`config.mk`:
```
export PLATFORM = ihp-sg13g2
export DESIGN_NAME = register_file_dp
export DESIGN_NICKNAME = d
export VERILOG_FILES = /design/src/rtl/register_file_dp.sv
export SDC_FILE = /design/constraint.sdc
export NUM_CORES = 1
export LEC_CHECK = 0
export ABC_AREA = 1
export ABC_CLOCK_PERIOD_IN_PS = 2029
export CORE_MARGIN = 20
export CORE_UTILIZATION = 35
export DETAILED_ROUTE_END_ITERATION = 6
export DONT_BUFFER_PORTS = 1
export PLACE_DENSITY = 0.5
export REMOVE_ABC_BUFFERS = 1
export SLEW_MARGIN = 20
export SYNTH_ARGS = -nofsm -noshare
export SYNTH_HDL_FRONTEND = slang
export SYNTH_SLANG_ARGS = --single-unit
```
`constraint.sdc`:
```
create_clock -name CLK -period 2.03 [get_ports CLK]
set_input_delay 0.609 -clock CLK [delete_from_list [all_inputs] [get_ports CLK]]
set_output_delay 0.609 -clock CLK [all_outputs]
set_load 0.005 [all_outputs]
```
`src/rtl/register_file_dp.sv`:
```
// register_file_dp: dual-port byte-maskable register file with registered, write-first reads
module register_file_dp #(
  parameter int WIDTH = 16,
  parameter int DEPTH = 8,
  parameter int ADDR_WIDTH = 3
) (
  input  logic                  CLK,
  input  logic                  RST,
  input  logic                  Clr,
  input  logic                  WrEn,
  input  logic [ADDR_WIDTH-1:0] WrAddr,
  input  logic [WIDTH-1:0]      WrData,
  input  logic [WIDTH/8-1:0]    WrMask,
  input  logic                  RdEn,
  input  logic [ADDR_WIDTH-1:0] RdAddr,
  output logic [WIDTH-1:0]      RdData,
  output logic                  RdData_Valid,
  output logic                  RdErr,
  output logic                  WrErr
);
  localparam logic [ADDR_WIDTH:0] DEPTH_W = (ADDR_WIDTH+1)'(DEPTH);
  logic [WIDTH-1:0] regs [DEPTH];
  logic [WIDTH-1:0] byteMask, stored, rdNext;
  logic wrInRange, rdInRange, wrActive;
  assign wrInRange = {1'b0, WrAddr} < DEPTH_W;
  assign rdInRange = {1'b0, RdAddr} < DEPTH_W;
  assign wrActive = WrEn && wrInRange && !Clr;
  // expand per-byte enables to a bit mask
  always_comb begin
    byteMask = '0;
    for (int b = 0; b < WIDTH/8; b++) byteMask[8*b +: 8] = {8{WrMask[b]}};
  end
  // read mux with write-first bypass; clear and out-of-range reads yield zero
  always_comb begin
    stored = '0;
    for (int i = 0; i < DEPTH; i++) if (RdAddr == ADDR_WIDTH'(i)) stored = regs[i];
    rdNext = (Clr || !rdInRange) ? '0
           : (wrActive && WrAddr == RdAddr) ? (WrData & byteMask) | (stored & ~byteMask)
           : stored;
  end
  // storage: clear wins over write, only enabled bytes update
  always_ff @(posedge CLK or negedge RST) begin
    if (!RST) for (int i = 0; i < DEPTH; i++) regs[i] <= '0;
    else for (int i = 0; i < DEPTH; i++)
      if (Clr) regs[i] <= '0;
      else if (wrActive && WrAddr == ADDR_WIDTH'(i)) regs[i] <= (WrData & byteMask) | (regs[i] & ~byteMask);
  end
  // registered read data and one-cycle status strobes
  always_ff @(posedge CLK or negedge RST) begin
    if (!RST) begin
      RdData <= '0;
      RdData_Valid <= 1'b0;
      RdErr <= 1'b0;
      WrErr <= 1'b0;
    end else begin
      RdData_Valid <= RdEn;
      RdErr <= RdEn && !rdInRange;
      WrErr <= WrEn && !wrInRange && |WrMask;
      if (RdEn) RdData <= rdNext;
    end
  end
endmodule

```
==> flow_summary_export.csv, run 1 <==
group,metric,value,unit
sta,tightest_slew,0.3517,ns
pwr,p_clk_frac,0.452,
final_layout,n_antenna_cell,0,
hold_path,min_path_cells,0,
synthesis,avgSynthCellArea,14.08,µm²
setup_path,cp_max_fo,53,
die,start_util,0.3617,
drt,drtIter0Drc,297,
final_layout,fin_util,0.3940,
setup_path,end_kind,"register",
drt,route.detailed.drc,0,
run_status,status,"complete, but fails checks",
global_route,grt_util_all_layers,0.07687,
die,tap_cells,0,
final_layout,num-nets-final,1097,
sta,post-route-period-util,0.6421,
setup_path,reg2reg_from,"regs[60]",
synthesis,synth_cells,1023,
cts,cts_buffers,49,
setup_path,r2r_slack,1.24,ns
setup_path,worstPathArrival,1.55,ns
cts,cts_htree_levels,5,
synthesis,yosys.area.top_type,"dfrbpq_1",
cts,clock_latency,0.37,ns
die,ios,48,
drt,via_per_inst,6.272,
place,hpwl,23760,µm
cts,clk_pin_slew_worst_paths,0.03,ns
setup_path,critPathRequiredTime,2.28,ns
cts,postCtsSetupBuffers,0,
setup_path,cp-start-kind,"input port",
setup_path,critPathSlowestCell,"nand3_1",
global_route,antenna_found_initial,0,
die,die_area,58980,µm²
hold_path,hp-start,"RdEn",
final_layout,drive_gt1_frac,0.08788,
setup_path,r2r_end,"RdData[12]",
pwr,intPower,6.339,mW
synthesis,ys_types,22,
hold_path,whs_endpoint,"RdData_Valid",
synthesis,yosysWarningCount,1,
pwr,vdd_drop_max,14.96,mV
sta,finalHoldViolCount,0,
die,die_y,242.9,µm
setup_path,path_class,"input port to register",
sta,rsz0062_at_grt,"no",
pwr,p_sw_frac,0.1621,
die,dieWidth,242.9,µm
cts,postCtsHoldBufs,0,
synthesis,ys_seq_elements,145,
cts,cts_max_path_buffers,3,
cts,cts_tree,"done",
synthesis,ys.flop_type,"dfrbpq_1",
global_route,grt_pass1_vias,7037,
drt,wl_per_cell,31.57,µm
synthesis,synthTopCellsByArea,"dfrbpq_1 (49%), nand2_1 (13%), o21ai_1 (8.4%)",
sta,fmax,0.7672,GHz
sta,relSlewSlack,0.8597,
hold_path,holdCritPathClass,"input port to register",
setup_path,crit_top_cell,"nand2_1",
synthesis,synth_top_area_share,0.4932,
pwr,seqPwrFrac,0.520,
die,core_region_area,39820,µm²
final_layout,nFillCells,2587,
pwr,pwr-share-comb,0.028,
sta,slew_viol_final,0,
cts,clock-sinks,145,
drt,wirelength,34130,µm
drt,dr.pass1.iters,6,
sta,setup_viol,0,
die,rows,52,
synthesis,yosysMostFrequentCell,"nand2_1",
sta,min_period,1.303,ns
sta,drv_fanout,1,
setup_path,crit_buf_inv,2,
setup_path,reg2reg_depth,6,
final_layout,area_delta_synth_final,8.932,%
sta,fin_skew,0.004519,ns
drt,ant_nets,0,
pwr,leakage,1575,nW
place,routabilityCongestion,0.4851,
synthesis,synth_common_cells,"nand2_1 (256), dfrbpq_1 (145), o21ai_1 (133), nand3_1 (111), inv_1 (95)",
pwr,switchingPower,1.227,mW
drt,vias,6780,
sta,tns,0,ns
cts,cts_resized,0,
setup_path,critical_path.top_delay_family,"simple AND/OR/NAND/NOR gates",
cts,cts-root-buf,"buf_8",
synthesis,syn-cell-area,14400,µm²
setup_path,slowest_delay,0.23,ns
global_route,grt_max_degree,146,
place,portBuffers,0,
run_status,violations,"max-fanout violations",
synthesis,yosysSeqAreaShare,0.4932,
setup_path,worstPathCellList,"inv_1, nand2_1, nand2_1, nor2_2, nand3_1, buf_1, nor2b_1, nor2b_1, nand2_1, nand2_1",
run,cap_violations,0,
global_route,grt_pass1_wl,51140,µm
pwr,p_per_area,482.4,nW/µm²
global_route,grt-ovfl-total,0,
-- power by group through the flow --
stage	clock [mW]	sequential [mW]	combinational, mW
2_1_floorplan	0	3.96	0.128
3_3_place_gp	0	3.97	0.211
3_5_place_dp	0	3.97	0.211
4_1_cts	3.45	3.93	0.212
5_1_grt	3.59	3.94	0.236
6_report	3.42	3.93	0.210
-- cell families after synthesis --
| group | count (synthesis) | share of synthesized area |
|---|---|---|
| buffers and inverters | 170 | 0.09461 |
| other | 1 | 0.0005039 |
| AOI/OAI and AO/OA | 173 | 0.1090 |
| and+or+nand+nor | 534 | 0.3027 |
| DFF | 145 | 0.4932 |
-- registers in the layout, indices dropped and copies added (netlist names) --
| signal | flops |
|---|---|
| RdData_Valid | 1 |
| regs | 128 |
| RdData | 16 |
-- worst max path at each step --
stage	startpoint	endpoint	slack, ns	cells past startpoint
floorplan	Clr	regs[10]	0.32	3
global placement	RdAddr[2]	RdData[13]	0.31	10
detailed placement	RdAddr[2]	RdData[11]	0.27	10
CTS	RdAddr[2]	RdData[12]	0.66	10
global route	RdAddr[2]	RdData[12]	0.56	10
finish	RdAddr[2]	RdData[12]	0.73	10
-- worst reg2reg max path: stages, from the launching register on --
cell and delay [ns]:
dfrbpq_1 0.17, nand3_1 0.04, nand2_1 0.07, nor2_1 0.15, nand3_1 0.12, nand2_1 0.06
nand2_1 0.05
-- placed cells by master, fill, tap and decap left out --
master,count
nand3_1,111
a21oi_1,40
inv_1,110
buf_2,11
tielo,2
buf_8,33
dfrbpq_1,145
nor2_1,63
inv_8,1
o21ai_1,133
nand2_1,256
nor2_2,8
and2_1,4
nor2b_1,36
nand2b_1,9
nor3_1,25
nor2b_2,1
buf_16,16
nor3_2,7
buf_1,52
nand2_2,14
inv_4,4
-- metrics by stage --
step                      total power, mW  cells  instance area [µm²]  hold WS (ns)  setup WS (ns)
after floorplan                     4.091    954                13630        0.2642         0.3221
final                               7.568   1081                15690        0.2652         0.7266
after CTS                           7.591   1081                15690        0.2394         0.6627
after global placement              4.177   1017                14100        0.2748         0.3078
after global routing                7.760   1081                15690        0.2282         0.5642
after detailed placement            4.177   1017                14100        0.2763         0.2722
-- routing by layer --
layer	global-route usage	up-vias	share of wire	wire length [µm]
Metal5	0	-	0.00015	5
Metal4	0.0001481	2	0.019	643
Metal3	0.1353	90	0.48	16430
Metal2	0.1758	3198	0.50	17050
Metal1	-	3490	-	-
-- final cells by class --
class / instances / area, µm² / area share
clock buffers: 49 / 1504 / 0.09587
clock inverters: 15 / 81.65 / 0.005204
inverters: 100 / 578.8 / 0.03689
multi-input cells: 707 / 5929 / 0.3779
flip-flops and latches: 145 / 7103 / 0.4528
tie cells: 2 / 14.52 / 0.0009252
repair buffers: 63 / 477.2 / 0.03042
(Power assumes the default switching activity.)
==> run 2: changes to the inputs <==
Settings changed: ABC_AREA 1 to 0, ABC_CLOCK_PERIOD_IN_PS 2029 to 1400.
Clock period 2.03 ns to 1.4 ns, I/O delays scaled along.
==> run 2 against run 1 <==
The flow still finishes with violations (max-fanout violations). Total power rose by 44%. Setup slack got worse by 0.44 ns. Non-clock buffer count rose by 11. Worst hold slack got worse by 0.18 ns. Synthesized area fell by 5.9%. Global-route usage fell by 0.22 points. Die area fell by 4.9%. Clock power rose by 44%. First-iteration DRC count rose by 25%. Via count fell by 11%. Final area fell by 3.1%.
==> flow_summary_export.csv, run 2 <==
group,metric,value,unit
die,ios,48,
sta,relSlewSlack,0.8799,
hold_path,holdCritPathClass,"input port to register",
setup_path,path_class,"input port to register",
setup_path,slowest_delay,0.21,ns
global_route,grt_max_degree,146,
global_route,use_metal4,0,
place,dpl.cell_count,795,
die,start_util,0.3582,
drt,wl_per_cell,36.72,µm
die,dieWidth,236.8,µm
drt,via_per_inst,7.003,
sta,min_period,1.109,ns
setup_path,reg2reg_depth,4,
cts,clock-sinks,145,
pwr,p_per_area,716.6,nW/µm²
die,tap_cells,0,
cts,cts_resized,0,
pwr,vdd_drop_max,16.68,mV
global_route,grt_use_metal2,0.1777,
setup_path,worstPathArrival,1.35,ns
global_route,grt_pass1_wl,46810,µm
synthesis,synth-simple-area-share,0.1711,
setup_path,critical_path.top_delay_family,"simple AND/OR/NAND/NOR gates",
synthesis,synthMuxAreaShare,0.07683,
synthesis,synth_cells,802,
place,hpwl,20970,µm
cts,cts_tree,"done",
synthesis,synth-xor-area-share,0.003212,
synthesis,yosys.area.top_type,"dfrbpq_1",
pwr,total_power,10.89,mW
drt,wirelength,31550,µm
final_layout,instances_no_fill,859,
cts,clock_latency,0.37,ns
synthesis,yosysSeqAreaShare,0.5240,
cts,clk_pin_slew_worst_paths,0.02,ns
setup_path,worstPathCellList,"nor2b_2, nand3_1, buf_4, nor2_1, buf_2, nand2_1, o21ai_1",
global_route,grt-ovfl-total,0,
run_status,violations,"max-fanout violations",
final_layout,final_cell_mix,"dfrbpq_1 (145), nand2_1 (141), o21ai_1 (108)",
place,routabilityCongestion,0.4827,
pwr,leakage,1506,nW
synthesis,ys.flop_type,"dfrbpq_1",
cts,postCtsHoldBufs,0,
run,cap_violations,0,
global_route,grt_util_all_layers,0.07471,
setup_path,crit_buf_inv,2,
setup_path,critPathRequiredTime,1.64,ns
synthesis,synth_top_area_share,0.5240,
synthesis,yosysMostFrequentCell,"dfrbpq_1",
final_layout,nFillCells,2316,
drt,vias,6016,
sta,finalHoldViolCount,0,
sta,drv_fanout,1,
setup_path,cp.depth,7,
die,die_area,56080,µm²
sta,setup_viol,0,
drt,dr.pass1.iters,4,
place,portBuffers,0,
final_layout,largest_reg_flops,128,
synthesis,ys_seq_elements,145,
synthesis,synth_comb_area_leader,"simple AND/OR/NAND/NOR gates",
final_layout,regMostFlops,"regs",
setup_path,end_kind,"register",
sta,fmax,0.9014,GHz
sta,post-route-period-util,0.7925,
cts,cts_max_path_buffers,3,
final_layout,drive_gt1_frac,0.1094,
setup_path,cp-start-kind,"input port",
global_route,grt.busiest_layer,"Metal2",
run_status,status,"complete, but fails checks",
global_route,grt_pass1_vias,6157,
setup_path,critPathSlowestCell,"nor2_1",
sta,slew_viol_final,0,
drt,route.detailed.drc,0,
drt,ant_nets,0,
synthesis,yosysWarningCount,1,
hold_path,min_path_cells,0,
cts,cts_htree_levels,5,
final_layout,n_antenna_cell,0,
die,rows,51,
drt,drtIter0Drc,371,
global_route,antenna_found_initial,0,
cts,cts_buffers,49,
synthesis,ys_types,28,
synthesis,synth-compound-area-share,0.1656,
synthesis,synth_common_cells,"dfrbpq_1 (145), nand2_1 (141), o21ai_1 (108), a21oi_1 (66), nand2b_1 (59)",
sta,holdWs,0.08464,ns
final_layout,fin_util,0.4017,
cts,cts-root-buf,"buf_8",
synthesis,syn-cell-area,13560,µm²
die,die_y,236.8,µm
final_layout,area_delta_synth_final,12.14,%
synthesis,synthTopCellsByArea,"dfrbpq_1 (52%), nand2_1 (7.5%), o21ai_1 (7.2%)",
sta,rsz0062_at_grt,"no",
final_layout,reg_top3,"regs: 128 flops, RdData: 16 flops, RdData_Valid: 1 flops",
final_layout,final_common_cell,"dfrbpq_1",
final_layout,num-nets-final,875,
sta,fin_skew,0.003586,ns
cts,postCtsSetupBuffers,0,
die,core_region_area,37850,µm²
sta,tightest_slew,0.3012,ns
setup_path,cp_max_fo,132,
global_route,grt_util_metal3,0.1262,
synthesis,avgSynthCellArea,16.90,µm²
[run 2: cell count changes after synthesis, sizes merged, moves of 49 or more]
cell | previous run | this run
nand3 | 111 | 7
mux2 | 0 | 49
nor2 | 71 | 17
inv | 100 | 8
nand2 | 270 | 142
nand2b | 9 | 59
[run 2: final timing paths]
path	slack, ns	from	end
worst max-delay path	0.29	Clr	regs[78]
worst min-delay path	0.08	RdEn	RdData_Valid
worst max register to register	0.58	regs[13]	RdData[13]
worst min register to register	0.30	regs[95]	regs[95]
max in group asynchronous	1.10	RST	regs[97]
min in group asynchronous	0.17	RST	regs[57]
[run 2: worst register-to-register path: cells and delay by family, from the launching register on]
family	cells	stage delay, ns
buffers and inverters	1	0.05
AO/OA/AOI/OAI	1	0.14
flip-flops	1	0.18
multiplexers	2	0.34
[run 2: cells by family (layout without fill, tap and decap cells)]
group	count (synthesis)	in the layout
buf+inv	90	146
mux	53	53
xor+xnor	3	3
other cells	1	2
simple gates	280	280
compound gates	230	230
flops	145	145
[run 2: area by class of cell]
| cell class | count | area, µm² | area share |
|---|---|---|---|
| clock inverters | 15 | 81.65 | 0.005371 |
| tie cells | 2 | 14.52 | 0.0009548 |
| flip-flops and latches | 145 | 7103 | 0.4672 |
| repair buffers | 74 | 805.6 | 0.05299 |
| inverters | 8 | 43.55 | 0.002864 |
| clock buffers | 49 | 1504 | 0.09894 |
| multi-input cells | 566 | 5650 | 0.3716 |
[run 2: report_power, final]
group / internal, mW / switching, mW
registers: 5.68 / 0.0271
clock network: 3.42 / 1.50
logic: 0.136 / 0.130
total: 9.23 / 1.66
[run 2: metal layers]
layer | vias to the layer above | wire, µm
Metal1 | 2966 | -
Metal2 | 2934 | 16210
Metal3 | 116 | 14600
Metal4 | 0 | 733
Metal5 | - | 0
[run 2: per-stage QoR]
| step | setup WS (ns) | TNS, ns | cell area [µm²] |
|---|---|---|---|
| after global placement | -0.05782 | -0.2482 | 13620 |
| after CTS | 0.3231 | 0 | 15200 |
| after floorplan | -0.3314 | -10.35 | 12810 |
| final | 0.2906 | 0 | 15200 |
| after global routing | 0.1519 | 0 | 15200 |
| after detailed placement | -0.06136 | -0.6778 | 13620 |
==> run 3: changes to the inputs <==
Settings changed: ABC_CLOCK_PERIOD_IN_PS 1400 to 950, PLACE_DENSITY 0.5 to 0.52.
Clock period 1.4 ns to 0.95 ns, I/O delays scaled along.
==> run 3 against run 2 <==
The flow finishes with violations (negative hold slack, max-fanout violations). Routed wire length up 2.5%. Sequential power grew 47%. Sequential share of layout area down 2.6 points. Setup slack worse by 0.24 ns. Clock-buffer cell count unchanged. Clock power is 48% higher. First-iteration DRC count fell by 36%. Cell count increased by 7.7%. Via count increased by 3.1%. Flip-flop and latch count stayed put. Core utilization grew 2.4 points. Critical path type is now register to output port.
==> flow_summary_export.csv, run 3 (synthesis results as in run 2) <==
group,metric,value,unit
final_layout,num-nets-final,941,
final_layout,multi_input_area,5688,µm²
sta,drv_fanout,1,
setup_path,cp_max_fo,2,
sta,fin_skew,0.003794,ns
sta,setup_viol,0,
sta,rsz0062_at_grt,"no",
die,dieWidth,236.8,µm
die,ios,48,
setup_path,critPathRequiredTime,0.66,ns
sta,tightest_slew,0.2198,ns
sta,min_period,0.8970,ns
hold_path,holdCritPathClass,"input port to register",
global_route,grt_max_degree,146,
setup_path,path_class,"register to output port",
run_status,violations,"negative hold slack, max-fanout violations",
sta,finalHoldViolCount,19,
global_route,grt-ovfl-total,0,
sta,tns,0,ns
cts,clock_latency,0.37,ns
sta,worst_slack,0.05300,ns
drt,ant_nets,0,
drt,vias,6204,
place,hpwl,21310,µm
final_layout,reg_top3,"regs: 128 flops, RdData: 16 flops, RdData_Valid: 1 flops",
final_layout,instances_no_fill,925,
die,tap_cells,0,
place,portBuffers,0,
setup_path,end_kind,"output port",
sta,fmax,1.115,GHz
sta,post-route-period-util,0.9442,
cts,cts_buffers,49,
die,core_region_area,37850,µm²
cts,cts_htree_levels,5,
die,die_area,56080,µm²
drt,via_per_inst,6.707,
drt,wirelength,32320,µm
die,start_util,0.3582,
cts,cts_tree,"done",
pwr,vdd_drop_max,22.55,mV
pwr,leakage,1464,nW
drt,dr.pass1.iters,4,
sta,holdWs,-0.01685,ns
global_route,grt_util_all_layers,0.07701,
final_layout,nFillCells,2293,
sta,relSlewSlack,0.9123,
final_layout,largest_reg_flops,128,
run,cap_violations,0,
final_layout,n_antenna_cell,0,
die,rows,51,
cts,clock-sinks,145,
drt,wl_per_cell,34.94,µm
setup_path,cp-start-kind,"register",
setup_path,worstPathArrival,0.61,ns
global_route,grt_pass1_vias,6462,
sta,slew_viol_final,0,
final_layout,register_area,7103,µm²
place,place_ws,-0.3685,ns
place,dpl.cell_count,839,
final_layout,drive_gt1_frac,0.1492,
die,die_y,236.8,µm
final_layout,final_common_cell,"dfrbpq_1",
run_status,status,"complete, but fails checks",
drt,drtIter0Drc,237,
cts,clk_pin_slew_worst_paths,0.02,ns
drt,route.detailed.drc,0,
global_route,antenna_found_initial,0,
final_layout,final_cell_mix,"dfrbpq_1 (145), nand2_1 (139), o21ai_1 (108)",
final_layout,regMostFlops,"regs",
pwr,p_per_area,1007,nW/µm²
final_layout,area_delta_synth_final,18.84,%
global_route,grt_pass1_wl,48180,µm
place,routabilityCongestion,0.4796,
cts,cts_max_path_buffers,3,
cts,cts-root-buf,"buf_8",
run 3: final cells by class:
class | instances | area share
flip-flops and latches | 145 | 0.4409
clock buffers | 49 | 0.09336
clock inverters | 15 | 0.005068
tie cells | 2 | 0.0009009
inverters | 8 | 0.002703
multi-input cells | 566 | 0.3530
repair buffers | 140 | 0.1041
run 3: routing by layer:
layer	global-route usage	vias up	routed length (µm)
Metal1	-	3089	-
Metal2	0.1823	3002	16600
Metal3	0.1303	113	15030
Metal4	0.0006261	0	697
Metal5	0	-	0
run 3: final timing paths:
| path | from | end | slack (ns) | cells past startpoint |
|---|---|---|---|---|
| max in group asynchronous | RST | regs[89] | 0.81 | 0 |
| min in group asynchronous | RST | regs[90] | 0.02 | 0 |
| worst min register to register | regs[30] | regs[30] | 0.30 | 2 |
| worst max register to register | regs[73] | RdData[9] | 0.10 | 5 |
| worst max-delay path | RdData[12] | RdData[12] | 0.05 | 0 |
| worst min-delay path | Clr | regs[26] | -0.02 | 1 |
run 3: what timing repair did:
item                                    CTS  global route
hold buffers                             10             6
resized for setup                         0            20
setup buffers                             0             6
endpoints found under the setup margin    0            86
hold endpoints to repair                 30            12
run 3: where the power goes:
| part | internal, mW | total (mW) | switching (mW) |
|---|---|---|---|
| sequential | 8.37 | 8.41 | 0.0392 |
| clock | 5.04 | 7.29 | 2.25 |
| combinational | 0.291 | 0.517 | 0.226 |
| total | 13.7 | 16.2 | 2.51 |
run 3: per-stage QoR:
stage | hold slack, ns | utilization | instance area, µm² | total power, mW
finish | -0.01685 | 0.4257 | 16110 | 16.22
global route | 0.0005374 | 0.4257 | 16110 | 16.59
CTS | 0.0002869 | 0.4191 | 15860 | 16.21
detailed placement | 0.2884 | 0.3729 | 14110 | 8.924
global placement | 0.2843 | 0.3729 | 14110 | 8.922
floorplan | 0.2701 | - | 12810 | 8.713
run 3: worst register-to-register path, delay by kind of cell (launching register included):
family	cells	stage delay [ns]
flip-flops	1	0.18
AO/OA/AOI/OAI	3	0.37
AND/OR/NAND/NOR	1	0.06
multiplexers	1	0.12
